## src/rtl/mem_port_arbiter.sv

```systemverilog
// Arbitrates one shared memory port between instruction fetch and the data stage.
// Define FAIR_ARB_EN for round-robin on collisions; otherwise the data stage always wins.
module mem_port_arbiter #(
   parameter int ADDR_W = 32,
   parameter int DATA_W = 32
) (
   input  logic              clk,
   input  logic              rst,
   input  logic              if_req,
   input  logic [ADDR_W-1:0] if_addr,
   input  logic              mem_rd_req,
   input  logic              mem_wr_req,
   input  logic [ADDR_W-1:0] mem_addr,
   input  logic [DATA_W-1:0] mem_wdata,
   input  logic [DATA_W-1:0] m_rdata,
   input  logic              m_ready,
   output logic [ADDR_W-1:0] m_addr,
   output logic [DATA_W-1:0] m_wdata,
   output logic              m_read,
   output logic              m_write,
   output logic [DATA_W-1:0] if_rdata,
   output logic              if_done,
   output logic [DATA_W-1:0] mem_rdata,
   output logic              mem_done,
   output logic              stall_if,
   output logic              stall_mem
);

   typedef enum logic [1:0] {
      IDLE     = 2'd0,
      IF_BUSY  = 2'd1,
      MEM_BUSY = 2'd2
   } state_t;

   state_t            state_q, state_d;
   logic [ADDR_W-1:0] if_addr_q, if_addr_d;
   logic [ADDR_W-1:0] mem_addr_q, mem_addr_d;
   logic [DATA_W-1:0] mem_wdata_q, mem_wdata_d;
   logic              mem_rd_q, mem_rd_d;
   logic              mem_wr_q, mem_wr_d;
   logic [DATA_W-1:0] if_rdata_q, if_rdata_d;
   logic [DATA_W-1:0] mem_rdata_q, mem_rdata_d;
   logic              if_done_q, if_done_d;
   logic              mem_done_q, mem_done_d;
   logic              if_elig, mem_elig;
   logic              grant_if, grant_mem;

   // A requester whose done pulse is high this cycle is still holding its old request.
   assign if_elig  = if_req & ~if_done_q;
   assign mem_elig = (mem_rd_req | mem_wr_req) & ~mem_done_q;

`ifdef FAIR_ARB_EN
   logic last_mem_q, last_mem_d;

   assign grant_mem = mem_elig & (~if_elig | ~last_mem_q);
`else
   assign grant_mem = mem_elig;
`endif
   assign grant_if  = if_elig & ~grant_mem;

   always_comb begin
      state_d     = state_q;
      if_addr_d   = if_addr_q;
      mem_addr_d  = mem_addr_q;
      mem_wdata_d = mem_wdata_q;
      mem_rd_d    = mem_rd_q;
      mem_wr_d    = mem_wr_q;
      if_rdata_d  = if_rdata_q;
      mem_rdata_d = mem_rdata_q;
      if_done_d   = 1'b0;
      mem_done_d  = 1'b0;
`ifdef FAIR_ARB_EN
      last_mem_d  = last_mem_q;
`endif
      case (state_q)
         IDLE: begin
            if (grant_mem) begin
               state_d     = MEM_BUSY;
               mem_addr_d  = mem_addr;
               mem_wdata_d = mem_wdata;
               mem_wr_d    = mem_wr_req;
               mem_rd_d    = mem_rd_req & ~mem_wr_req;
`ifdef FAIR_ARB_EN
               last_mem_d  = 1'b1;
`endif
            end else if (grant_if) begin
               state_d   = IF_BUSY;
               if_addr_d = if_addr;
`ifdef FAIR_ARB_EN
               last_mem_d = 1'b0;
`endif
            end
         end
         IF_BUSY: begin
            if (m_ready) begin
               state_d    = IDLE;
               if_done_d  = 1'b1;
               if_rdata_d = m_rdata;
            end
         end
         MEM_BUSY: begin
            if (m_ready) begin
               state_d    = IDLE;
               mem_done_d = 1'b1;
               if (mem_rd_q) begin
                  mem_rdata_d = m_rdata;
               end
            end
         end
         default: state_d = IDLE;
      endcase
   end

   // Memory strobes come only from the state register and latched fields.
   always_comb begin
      m_read  = 1'b0;
      m_write = 1'b0;
      m_addr  = '0;
      m_wdata = '0;
      case (state_q)
         IF_BUSY: begin
            m_read = 1'b1;
            m_addr = if_addr_q;
         end
         MEM_BUSY: begin
            m_read  = mem_rd_q;
            m_write = mem_wr_q;
            m_addr  = mem_addr_q;
            m_wdata = mem_wdata_q;
         end
         default: ;
      endcase
   end

   always_ff @(posedge clk) begin
      if (!rst) begin
         state_q     <= IDLE;
         if_addr_q   <= '0;
         mem_addr_q  <= '0;
         mem_wdata_q <= '0;
         mem_rd_q    <= 1'b0;
         mem_wr_q    <= 1'b0;
         if_rdata_q  <= '0;
         mem_rdata_q <= '0;
         if_done_q   <= 1'b0;
         mem_done_q  <= 1'b0;
`ifdef FAIR_ARB_EN
         last_mem_q  <= 1'b0;
`endif
      end else begin
         state_q     <= state_d;
         if_addr_q   <= if_addr_d;
         mem_addr_q  <= mem_addr_d;
         mem_wdata_q <= mem_wdata_d;
         mem_rd_q    <= mem_rd_d;
         mem_wr_q    <= mem_wr_d;
         if_rdata_q  <= if_rdata_d;
         mem_rdata_q <= mem_rdata_d;
         if_done_q   <= if_done_d;
         mem_done_q  <= mem_done_d;
`ifdef FAIR_ARB_EN
         last_mem_q  <= last_mem_d;
`endif
      end
   end

   assign if_rdata  = if_rdata_q;
   assign mem_rdata = mem_rdata_q;
   assign if_done   = if_done_q;
   assign mem_done  = mem_done_q;
   assign stall_if  = if_req & ~if_done_q;
   assign stall_mem = (mem_rd_req | mem_wr_req) & ~mem_done_q;

endmodule

```

## config.mk

```make
export PLATFORM = ihp-sg13g2
export DESIGN_NAME = mem_port_arbiter
export DESIGN_NICKNAME = d
export VERILOG_FILES = /design/src/rtl/mem_port_arbiter.sv
export SDC_FILE = /design/constraint.sdc
export NUM_CORES = 1
export LEC_CHECK = 0
export BUFFER_PORTS_ARGS = -buffer_cell sg13g2_buf_2
export CAP_MARGIN = 15
export CORE_AREA = 35 35 283 187
export CTS_CLUSTER_DIAMETER = 80
export DETAILED_ROUTE_END_ITERATION = 16
export DIE_AREA = 0 0 318 222
export GPL_ROUTABILITY_DRIVEN = 1
export SYNTH_ARGS = -nofsm -noshare
export SYNTH_HDL_FRONTEND = slang
export SYNTH_SLANG_ARGS = --single-unit
```

## constraint.sdc

```tcl
create_clock -name clk -period 1.5 [get_ports clk]
set_clock_uncertainty 0.2 [all_clocks]
set_input_delay 0.15 -clock clk [delete_from_list [all_inputs] [get_ports clk]]
set_output_delay 0.15 -clock clk [all_outputs]
set_load 0.05 [all_outputs]
```

==> metrics, run 1 <==
main area contributors after synthesis dfrbpq_1 56%, a21oi_1 8.1%, nand2_1 6.4%; Die ar. 70,600 um^2; R2R setup slack 0.01 ns; Setup crit end kind primary output; DRT antenna net count 0; vias per inst 5.06; chip height 222 um; Mapped Cells 842; Starting Density 39.9%; Num Clock Sinks 166; most common cell after layout, fill and taps aside buf_2; CP required 1.15 ns; Synth Warn # 1; cell area after synthesis 14,600 um^2; Place WS -0.0349 ns; pins over their fanout limit 1; die width 318 um; post-route cell area 23,800 um^2; RSZ-0062 raised after global routing yes; final worst slack -0.0582 ns; Cell Count, Final, Fillers Out 1,528; Pre-Repair DR Iteration Count 4; failing checks max-fanout violations, negative setup slack; Final period util 104%; Seq cells post-synth 166; Skew-Pair Late Insertion Delay 0.37 ns; Reg clk slew, reported paths 0.03 ns; WS Path Type reg2out; All-Layer GR Usage 7.99%; f_max 642 MHz; startpoint types flip-flop; # diodes 0; num tapcells 0; Metal2 wire length 24.4 mm; FILL cells 1,757; Final Hold Viols 0; Slew @ Worst Pin 0.345 ns; Slew Viols, Final 0; commonest cells after routing, fill and taps aside 227 x buf_2, 166 x tiehi, 163 x dfrbpq_1; I/O pins 268; DP Cell Count 1,325; drt drc 0; wire per inst 29.1 um; register area share after synthesis 55.9%; crit path max fanout 4; PD cells 531 nW/um^2; Final GP Congestion 0.587; ys flop type dfrbpq_1; Root Buffer buf_8; post-route minimum period 1.56 ns; Pleak 1030 nW; total power 12.6 mW; CTS tree done; Routed WL 44.5 mm; Num CTS Buffers 49; CTS H-tree depth 5; top cell type's share of synthesized area 55.9%; initial DRC count 403; largest net degree at the start of global routing 17; Metal4 wire length 785 um; HPWL reported at the end of detailed placement 32.9 mm; Area after DPL 18,400 um^2; GRT overflow 0; Rows 39; Port Buf Inserts 267; initial antenna violation count 0; Setup Viol. Count Final 51; first-pass GRT wire length 63.7 mm; Metal3 wire len 19.2 mm; worst min-delay path class reg2reg; Syn Area/Cell 17.3 um^2; Reg area 8140 um^2; # nets final 1,658; status complete, but fails checks; Yosys top cell by area dfrbpq_1; core area 36,500 um^2; vias in the first global route 8,352; worst vdd ir 9.56 mV; area grow syn2layout 63.5%; max_cap viols 0; library cells used by synthesis 27; area of the multi-input gates 5350 um^2; crit path DAT 1.21 ns; Rel. slew slack 86.2%; clock buffer depth 3; final core utilization 65.2%; DR vias 7,730; layout cell share with drive strength beyond 1 27.1%
-- area by class of cell --
class,instances,share of cell area (%)
clock buffers,49,6.32
clock inverters,6,0.137
inverters,35,0.839
multi-input cells,568,22.5
flip-flops and latches,166,34.2
tie cells,166,5.06
repair buffers,538,31.0
-- repair_timing --
item                                    4_1_cts  5_1_grt
pin swaps                                    11       14
gates resized for setup                     178       42
setup buffers                                 9        3
endpoints found under the setup margin       77      116
endpoints found under the hold margin       165        0
hold buffers                                136        0
-- critical path: stages (launching register included) --
cell      delay [ns]
dfrbpq_2        0.19
buf_2           0.08
nor2b_2         0.10
buf_8           0.11
buf_2           0.09
a22oi_1         0.11
inv_2           0.06
buf_8           0.09
-- layer usage --
metal   share of wire (%)  vias up  global-route usage [%]
Metal2                 55     3522                    19.6
Metal1                  -     4092                       -
Metal4                1.8        0                   0.121
Metal3                 43      116                    12.9
Metal5                  0        -                       0
-- cells in the mapped netlist (2+ instances only) --
cell type	n
nor3_1	3
inv_1	35
nand2_1	129
buf_8	21
buf_2	21
nand3_1	32
nand2b_1	97
nor2b_1	2
nor2_1	3
a22oi_1	32
dfrbpq_1	166
a21oi_1	130
and2_1	97
buf_1	29
mux2_1	30
mux2_2	4
-- registers in the layout, summed over array words and instances (netlist names) --
name         cells
if_addr_q       32
mem_done         1
mem_wdata_q     32
state_q          2
mem_rdata       32
mem_rd_q         1
mem_wr_q         1
mem_addr_q      32
if_done          1
if_rdata        32
-- worst paths after layout --
kind / from / to / cells after the start
min: if_rdata[25] / if_rdata[25] / 2
max: state_q[1] / m_addr[2] / 7
max reg2reg: state_q[0] / mem_addr_q[3] / 8
min reg2reg: if_rdata[25] / if_rdata[25] / 2
-- through the flow --
stage / hold slack, ns / setup TNS [ns]
2_1_floorplan: 0.0558 / 0
5_1_grt: 0.106 / -9.70
6_report: 0.0913 / -1.38
3_3_place_gp: 0.0812 / 0
3_5_place_dp: 0.0864 / -0.262
4_1_cts: 0.0846 / -1.93
-- power breakdown --
part	switching (mW)	internal, mW
sequential	0.0865	6.27
clock	1.47	3.17
combinational	0.739	0.893
total	2.29	10.3
-- kinds of logic (layout without fill, tap and decap cells) --
kind of cell / Yosys count / count (layout) / synth area share, %
AOI/OAI and AO/OA: 164 / 164 / 10.6
buffers and inverters: 107 / 628 / 7.57
DFF: 166 / 166 / 55.9
muxes: 34 / 34 / 4.29
other: 1 / 166 / 0.0499
and+or+nand+nor: 370 / 370 / 21.6
No activity file was read; power rests on OpenSTA's default activity.
==> inputs of run 2 (changes only) <==
--- a/config.mk
+++ b/config.mk
@@ -12,6 +12,7 @@
 export DETAILED_ROUTE_END_ITERATION = 16
 export DIE_AREA = 0 0 318 222
 export GPL_ROUTABILITY_DRIVEN = 1
+export SKIP_CTS_REPAIR_TIMING = 1
 export SYNTH_ARGS = -nofsm -noshare
 export SYNTH_HDL_FRONTEND = slang
 export SYNTH_SLANG_ARGS = --single-unit
==> run 2 against run 1 <==
Compared with the run above:
- the run still ends with max-fanout violations, negative setup slack unresolved
- routed wire length fell by 0.52%
- hold slack got worse by 0.061 ns
- first-iteration DRC count fell by 0.50%
- die area did not move
- non-clock buffer count decreased by 4
- sequential share of layout area up 0.33 points
- flip-flop and latch count did not move
==> metrics, run 2 (synthesized netlist as in run 1, its figures left out) <==
die width 318 um (unchanged); RSZ-0062 raised after global routing yes; wire per inst 29.0 um (-0.26%); CTS tree done; initial DRC count 401 (-0.50%); crit path DAT 1.27 ns (+0.06 ns); Routed WL 44.2 mm (-0.52%); Root Buffer buf_8; GRT Metal4 Usage 0% (-0.12 points); final worst slack -0.123 ns (-0.0643 ns); drt drc 0 (unchanged); first-pass GRT wire length 56.7 mm (-11%); CP required 1.15 ns (about the same); crit path max fanout 8 (+4); Pleak 1040 nW (+0.70%); GRT overflow 0 (unchanged); Num Clock Sinks 166 (unchanged); CTS H-tree depth 5 (unchanged); Num CTS Buffers 49 (unchanged); status complete, but fails checks; WS Path Type reg2out; Fin Setup TNS -4.40 ns (-3.02 ns); Port Buf Inserts 267 (unchanged); commonest cells after routing, fill and taps aside 222 x buf_2, 166 x tiehi, 163 x dfrbpq_1; core area 36,500 um^2 (unchanged); Setup Viol. Count Final 72 (+41%); Skew-Pair Late Insertion Delay 0.37 ns (about the same); global route hottest layer Metal2; All-Layer GR Usage 7.18% (-0.80 points); cells on worst reg2reg path 8 (unchanged); most common cell after layout, fill and taps aside buf_2; layout cell share with drive strength beyond 1 25.9% (-1.2 points); HPWL reported at the end of detailed placement 32.9 mm (unchanged); Metal2 Usage GRT 16.6% (-3.0 points); max_cap viols 0 (unchanged); Final period util 108% (+4.3 points); Die ar. 70,600 um^2 (unchanged); largest net degree at the start of global routing 17 (unchanged); clock buffer depth 3 (unchanged); I/O pins 268 (unchanged); Reg clk slew, reported paths 0.03 ns (about the same); post-route minimum period 1.62 ns (+0.0643 ns); PD cells 534 nW/um^2 (+0.55%); failing checks max-fanout violations, negative setup slack; worst min-delay path class in2reg; DR vias 7,754 (+0.31%); # nets final 1,654 (-0.24%); Metal3 Track Usage GR 12.5% (-0.40 points); vias per inst 5.09 (+0.57%); Slew @ Worst Pin 0.349 ns (+0.00374 ns); Slew Viols, Final 0 (unchanged); DRT antenna net count 0 (unchanged); FILL cells 1,770 (+0.74%); pins over their fanout limit 1 (unchanged); Final Hold Viols 0 (unchanged); startpoint types flip-flop; Starting Density 39.9% (unchanged); area grow syn2layout 61.9%; Place WS -0.0349 ns (unchanged); worst vdd ir 7.33 mV (-23%); vias in the first global route 7,548 (-9.6%); Final GP Congestion 0.587 (unchanged); # diodes 0 (unchanged); num tapcells 0 (unchanged); Rel. slew slack 86.1% (-0.15 points); Pre-Repair DR Iteration Count 4 (unchanged); f_max 616 MHz (-4.0%); initial antenna violation count 0 (unchanged); Rows 39 (unchanged); chip height 222 um (unchanged); Setup crit end kind primary output; hold depth 5 (+3)
-- run 2: area by class of cell --
| cell class | count | area (um^2) | area share, % |
|---|---|---|---|
| clock buffer | 49 | 1500 | 6.38 |
| clock inverter | 6 | 32.7 | 0.139 |
| inverter | 35 | 192 | 0.816 |
| multi-input combinational | 568 | 5330 | 22.6 |
| sequential | 166 | 8140 | 34.5 |
| tie | 166 | 1200 | 5.11 |
| timing repair buffer | 534 | 7160 | 30.4 |
-- run 2: path summary, 6_finish.rpt --
check                    endpoint          from  slack, ns
hold reg to reg      if_rdata[25]  if_rdata[25]       0.09
hold / removal         state_q[0]    mem_rd_req       0.03
setup reg to reg  mem_wdata_q[15]    state_q[0]       0.01
setup / recovery       m_addr[27]    state_q[1]      -0.12
-- run 2: per-layer routing --
layer | wire (um) | up-vias
Metal1 | - | 4078
Metal2 | 24300 | 3562
Metal4 | 850 | 0
Metal3 | 19100 | 114
Metal5 | 0 | -
-- run 2: stage by stage --
stage          utilization, %  std cells  hold WS, ns  total power, mW  area (um^2)
2_1_floorplan               -       1007       0.0558             7.15        15800
3_3_place_gp             50.5       1323       0.0812             7.51        18400
3_5_place_dp             50.5       1325       0.0864             7.52        18400
4_1_cts                  54.7       1380       -0.287             12.2        20000
5_1_grt                  64.5       1524       0.0378             13.0        23600
6_report                 64.5       1524       0.0304             12.6        23600
-- run 2: worst max-delay path: stages (launching register included) --
cell and delay (ns):
dfrbpq_2 0.21, nor2b_2 0.19, buf_8 0.14, buf_8 0.09, a22oi_1 0.09, inv_1 0.08
buf_8 0.10
-- run 2: report_power, final --
part / switching [mW] / total [mW] / internal [mW]
clock network: 1.47 / 4.65 / 3.17
registers: 0.0868 / 6.36 / 6.27
logic: 0.729 / 1.57 / 0.845
==> inputs of run 3 (changes only) <==
--- a/config.mk
+++ b/config.mk
@@ -7,12 +7,17 @@
 export LEC_CHECK = 0
 export BUFFER_PORTS_ARGS = -buffer_cell sg13g2_buf_2
 export CAP_MARGIN = 15
-export CORE_AREA = 35 35 283 187
+export CELL_PAD_IN_SITES_DETAIL_PLACEMENT = 1
+export CELL_PAD_IN_SITES_GLOBAL_PLACEMENT = 2
+export CORE_AREA = 35 35 304 200
 export CTS_CLUSTER_DIAMETER = 80
 export DETAILED_ROUTE_END_ITERATION = 16
-export DIE_AREA = 0 0 318 222
+export DIE_AREA = 0 0 339 235
 export GPL_ROUTABILITY_DRIVEN = 1
+export HOLD_SLACK_MARGIN = 0.15
+export PLACE_DENSITY_LB_ADDON = 0.1
 export SKIP_CTS_REPAIR_TIMING = 1
+export SKIP_LAST_GASP = 1
 export SYNTH_ARGS = -nofsm -noshare
 export SYNTH_HDL_FRONTEND = slang
 export SYNTH_SLANG_ARGS = --single-unit
==> run 3 against run 2 <==
Compared with the run above:
- highest routed layer is now Metal5
- combinational power rose by 15%
- clock power grew 2%
- the run still ends with max-fanout violations, negative setup slack unresolved
- hold slack better by 0.071 ns
- via count rose by 6.5%
==> metrics, run 3 (synthesized netlist as in run 1, its figures left out) <==
crit path max fanout 8 (unchanged); HPWL reported at the end of detailed placement 35.6 mm (+8.0%); total power 12.9 mW (+2.5%); most common cell after layout, fill and taps aside dlygate4sd3_1; Num CTS Buffers 49 (unchanged); final worst slack -0.153 ns (-0.0300 ns); WS Path Type reg2out; largest net degree at the start of global routing 17 (unchanged); area of the multi-input gates 5340 um^2 (+0.10%); num tapcells 0 (unchanged); hold slack 0.102 ns (+0.0714 ns); DR top layer Metal5; GRT overflow 0 (unchanged); cells on worst reg2reg path 9 (+1); All-Layer GR Usage 6.84% (-0.35 points); worst min-delay path class reg2reg; Skew-Pair Late Insertion Delay 0.37 ns (about the same); Routed WL 50.1 mm (+13%); FILL cells 2,707 (+53%); Rel. slew slack 87.8% (+1.7 points); final core utilization 60.7% (-3.8 points); max_cap viols 0 (unchanged); Reg clk slew, reported paths 0.03 ns (about the same); wire per inst 30.1 um (+3.6%); Die ar. 79,700 um^2 (+13%); Pre-Repair DR Iteration Count 4 (unchanged); CTS tree done; Metal4 wire length 307 um (-64%); I/O pins 268 (unchanged); DR vias 8,256 (+6.5%); slowest stage delay, CP 0.23 ns (+0.02 ns); die width 339 um (+6.6%); CTS H-tree depth 5 (unchanged); post-route minimum period 1.65 ns (+0.0300 ns); chip height 235 um (+5.9%); failing checks max-fanout violations, negative setup slack; DRT antenna net count 0 (unchanged); Starting Density 34.1% (-5.8 points); Final period util 110% (+2.0 points); startpoint types flip-flop; initial DRC count 239 (-40%); Rows 42 (+7.7%); f_max 605 MHz (-1.8%); worst vdd ir 18.1 mV (+150%); Reg2Reg Capture Point mem_rdata[1]; pins over their fanout limit 1 (unchanged); R2R setup slack 0 ns (about the same); CP required 1.15 ns (about the same); commonest cells after routing, fill and taps aside 278 x dlygate4sd3_1, 217 x buf_2, 166 x tiehi; Root Buffer buf_8; Reg area 8140 um^2 (unchanged); PD cells 497 nW/um^2 (-6.8%); Most Frequent Cell on Critical Path buf_8; status complete, but fails checks; Slew @ Worst Pin 0.305 ns (-0.0434 ns); RSZ-0062 raised after global routing yes; CP Capture Point m_addr[26]; area grow syn2layout 78.0%; # nets final 1,795 (+8.5%); core area 42,700 um^2 (+17%); Pleak 1150 nW (+11%); clock buffer depth 3 (unchanged); worst path cell trace nor2b_2, buf_8, buf_16, buf_8, a22oi_1, inv_1, buf_8; Final GP Congestion 0.555 (-5.5%); post-route cell area 25,900 um^2 (+10%); Final Hold Viols 0 (unchanged); Slew Viols, Final 0 (unchanged); vias per inst 4.96 (-2.6%); Num Clock Sinks 166 (unchanged); first-pass GRT wire length 60.7 mm (+7.1%); CP max stage cell dfrbpq_2; Setup crit end kind primary output; worst setup path startpoint state_q[1]; vias in the first global route 7,838 (+3.8%); layout cell share with drive strength beyond 1 23.2% (-2.7 points); drt drc 0 (unchanged); initial antenna violation count 0 (unchanged); Metal2 wire length 29.4 mm (+21%); # diodes 0 (unchanged); crit path DAT 1.30 ns (+0.03 ns); Metal3 wire len 20.3 mm (+6.3%); Area after DPL 18,500 um^2 (+0.30%); reg-to-reg startpoint state_q[1]; Setup Viol. Count Final 64 (-11%); Port Buf Inserts 267 (unchanged)
[run 3: changes by cell type in the layout (fill, tap and decap cells not counted), moves of 2 or more]
cell	change
buf_1	+6
dlygate4sd3_1	+143
buf_8	-3
buf_2	-5
and2_2	-3
buf_16	+2
and2_1	+3
[run 3: worst min path at each step]
stage	endpoint	slack, ns	startpoint	depth (start not counted)
global placement	if_rdata[14]	0.09	if_rdata[14]	2
global route	mem_addr_q[4]	0.11	mem_addr_q[4]	2
CTS	mem_addr_q[20]	-0.29	mem_addr[20]	3
detailed placement	if_rdata[0]	0.09	if_rdata[0]	2
finish	mem_wr_q	0.10	mem_wr_q	2
floorplan	mem_addr_q[0]	0.06	mem_addr[0]	2
[run 3: layout make-up]
type / instances / share of cell area, %
Tie cell: 166 / 4.65
Timing Repair Buffer: 675 / 36.6
Multi-Input combinational cell: 568 / 20.6
Clock inverter: 6 / 0.126
Inverter: 35 / 0.749
Sequential cell: 166 / 31.4
Clock buffer: 50 / 5.83
[run 3: where the power goes]
part	internal, mW	switching (mW)	total, mW
sequential	6.27	0.0852	6.35
clock	3.18	1.55	4.73
combinational	1.03	0.770	1.80
[run 3: through the flow]
stage               setup TNS, ns  instances  setup WS (ns)
global placement                0       1323         0.0712
global route               -11.75       1666         -0.268
floorplan                       0       1007         0.0433
detailed placement          -2.26       1325         -0.139
CTS                        -23.28       1381         -0.368
finish                      -4.96       1666         -0.153
[run 3: routing by layer]
layer	vias to the layer above	global-route usage, %
Metal3	59	11.4
Metal4	2	0
Metal1	4377	-
Metal2	3818	16.5
Metal5	-	0
[run 3: critical path, delay by kind of cell, from the launching register on]
kind / cells / cell delay, ns
buffers and inverters: 5 / 0.46
flip-flops: 1 / 0.23
AO/OA/AOI/OAI: 1 / 0.06
AND/OR/NAND/NOR: 1 / 0.18
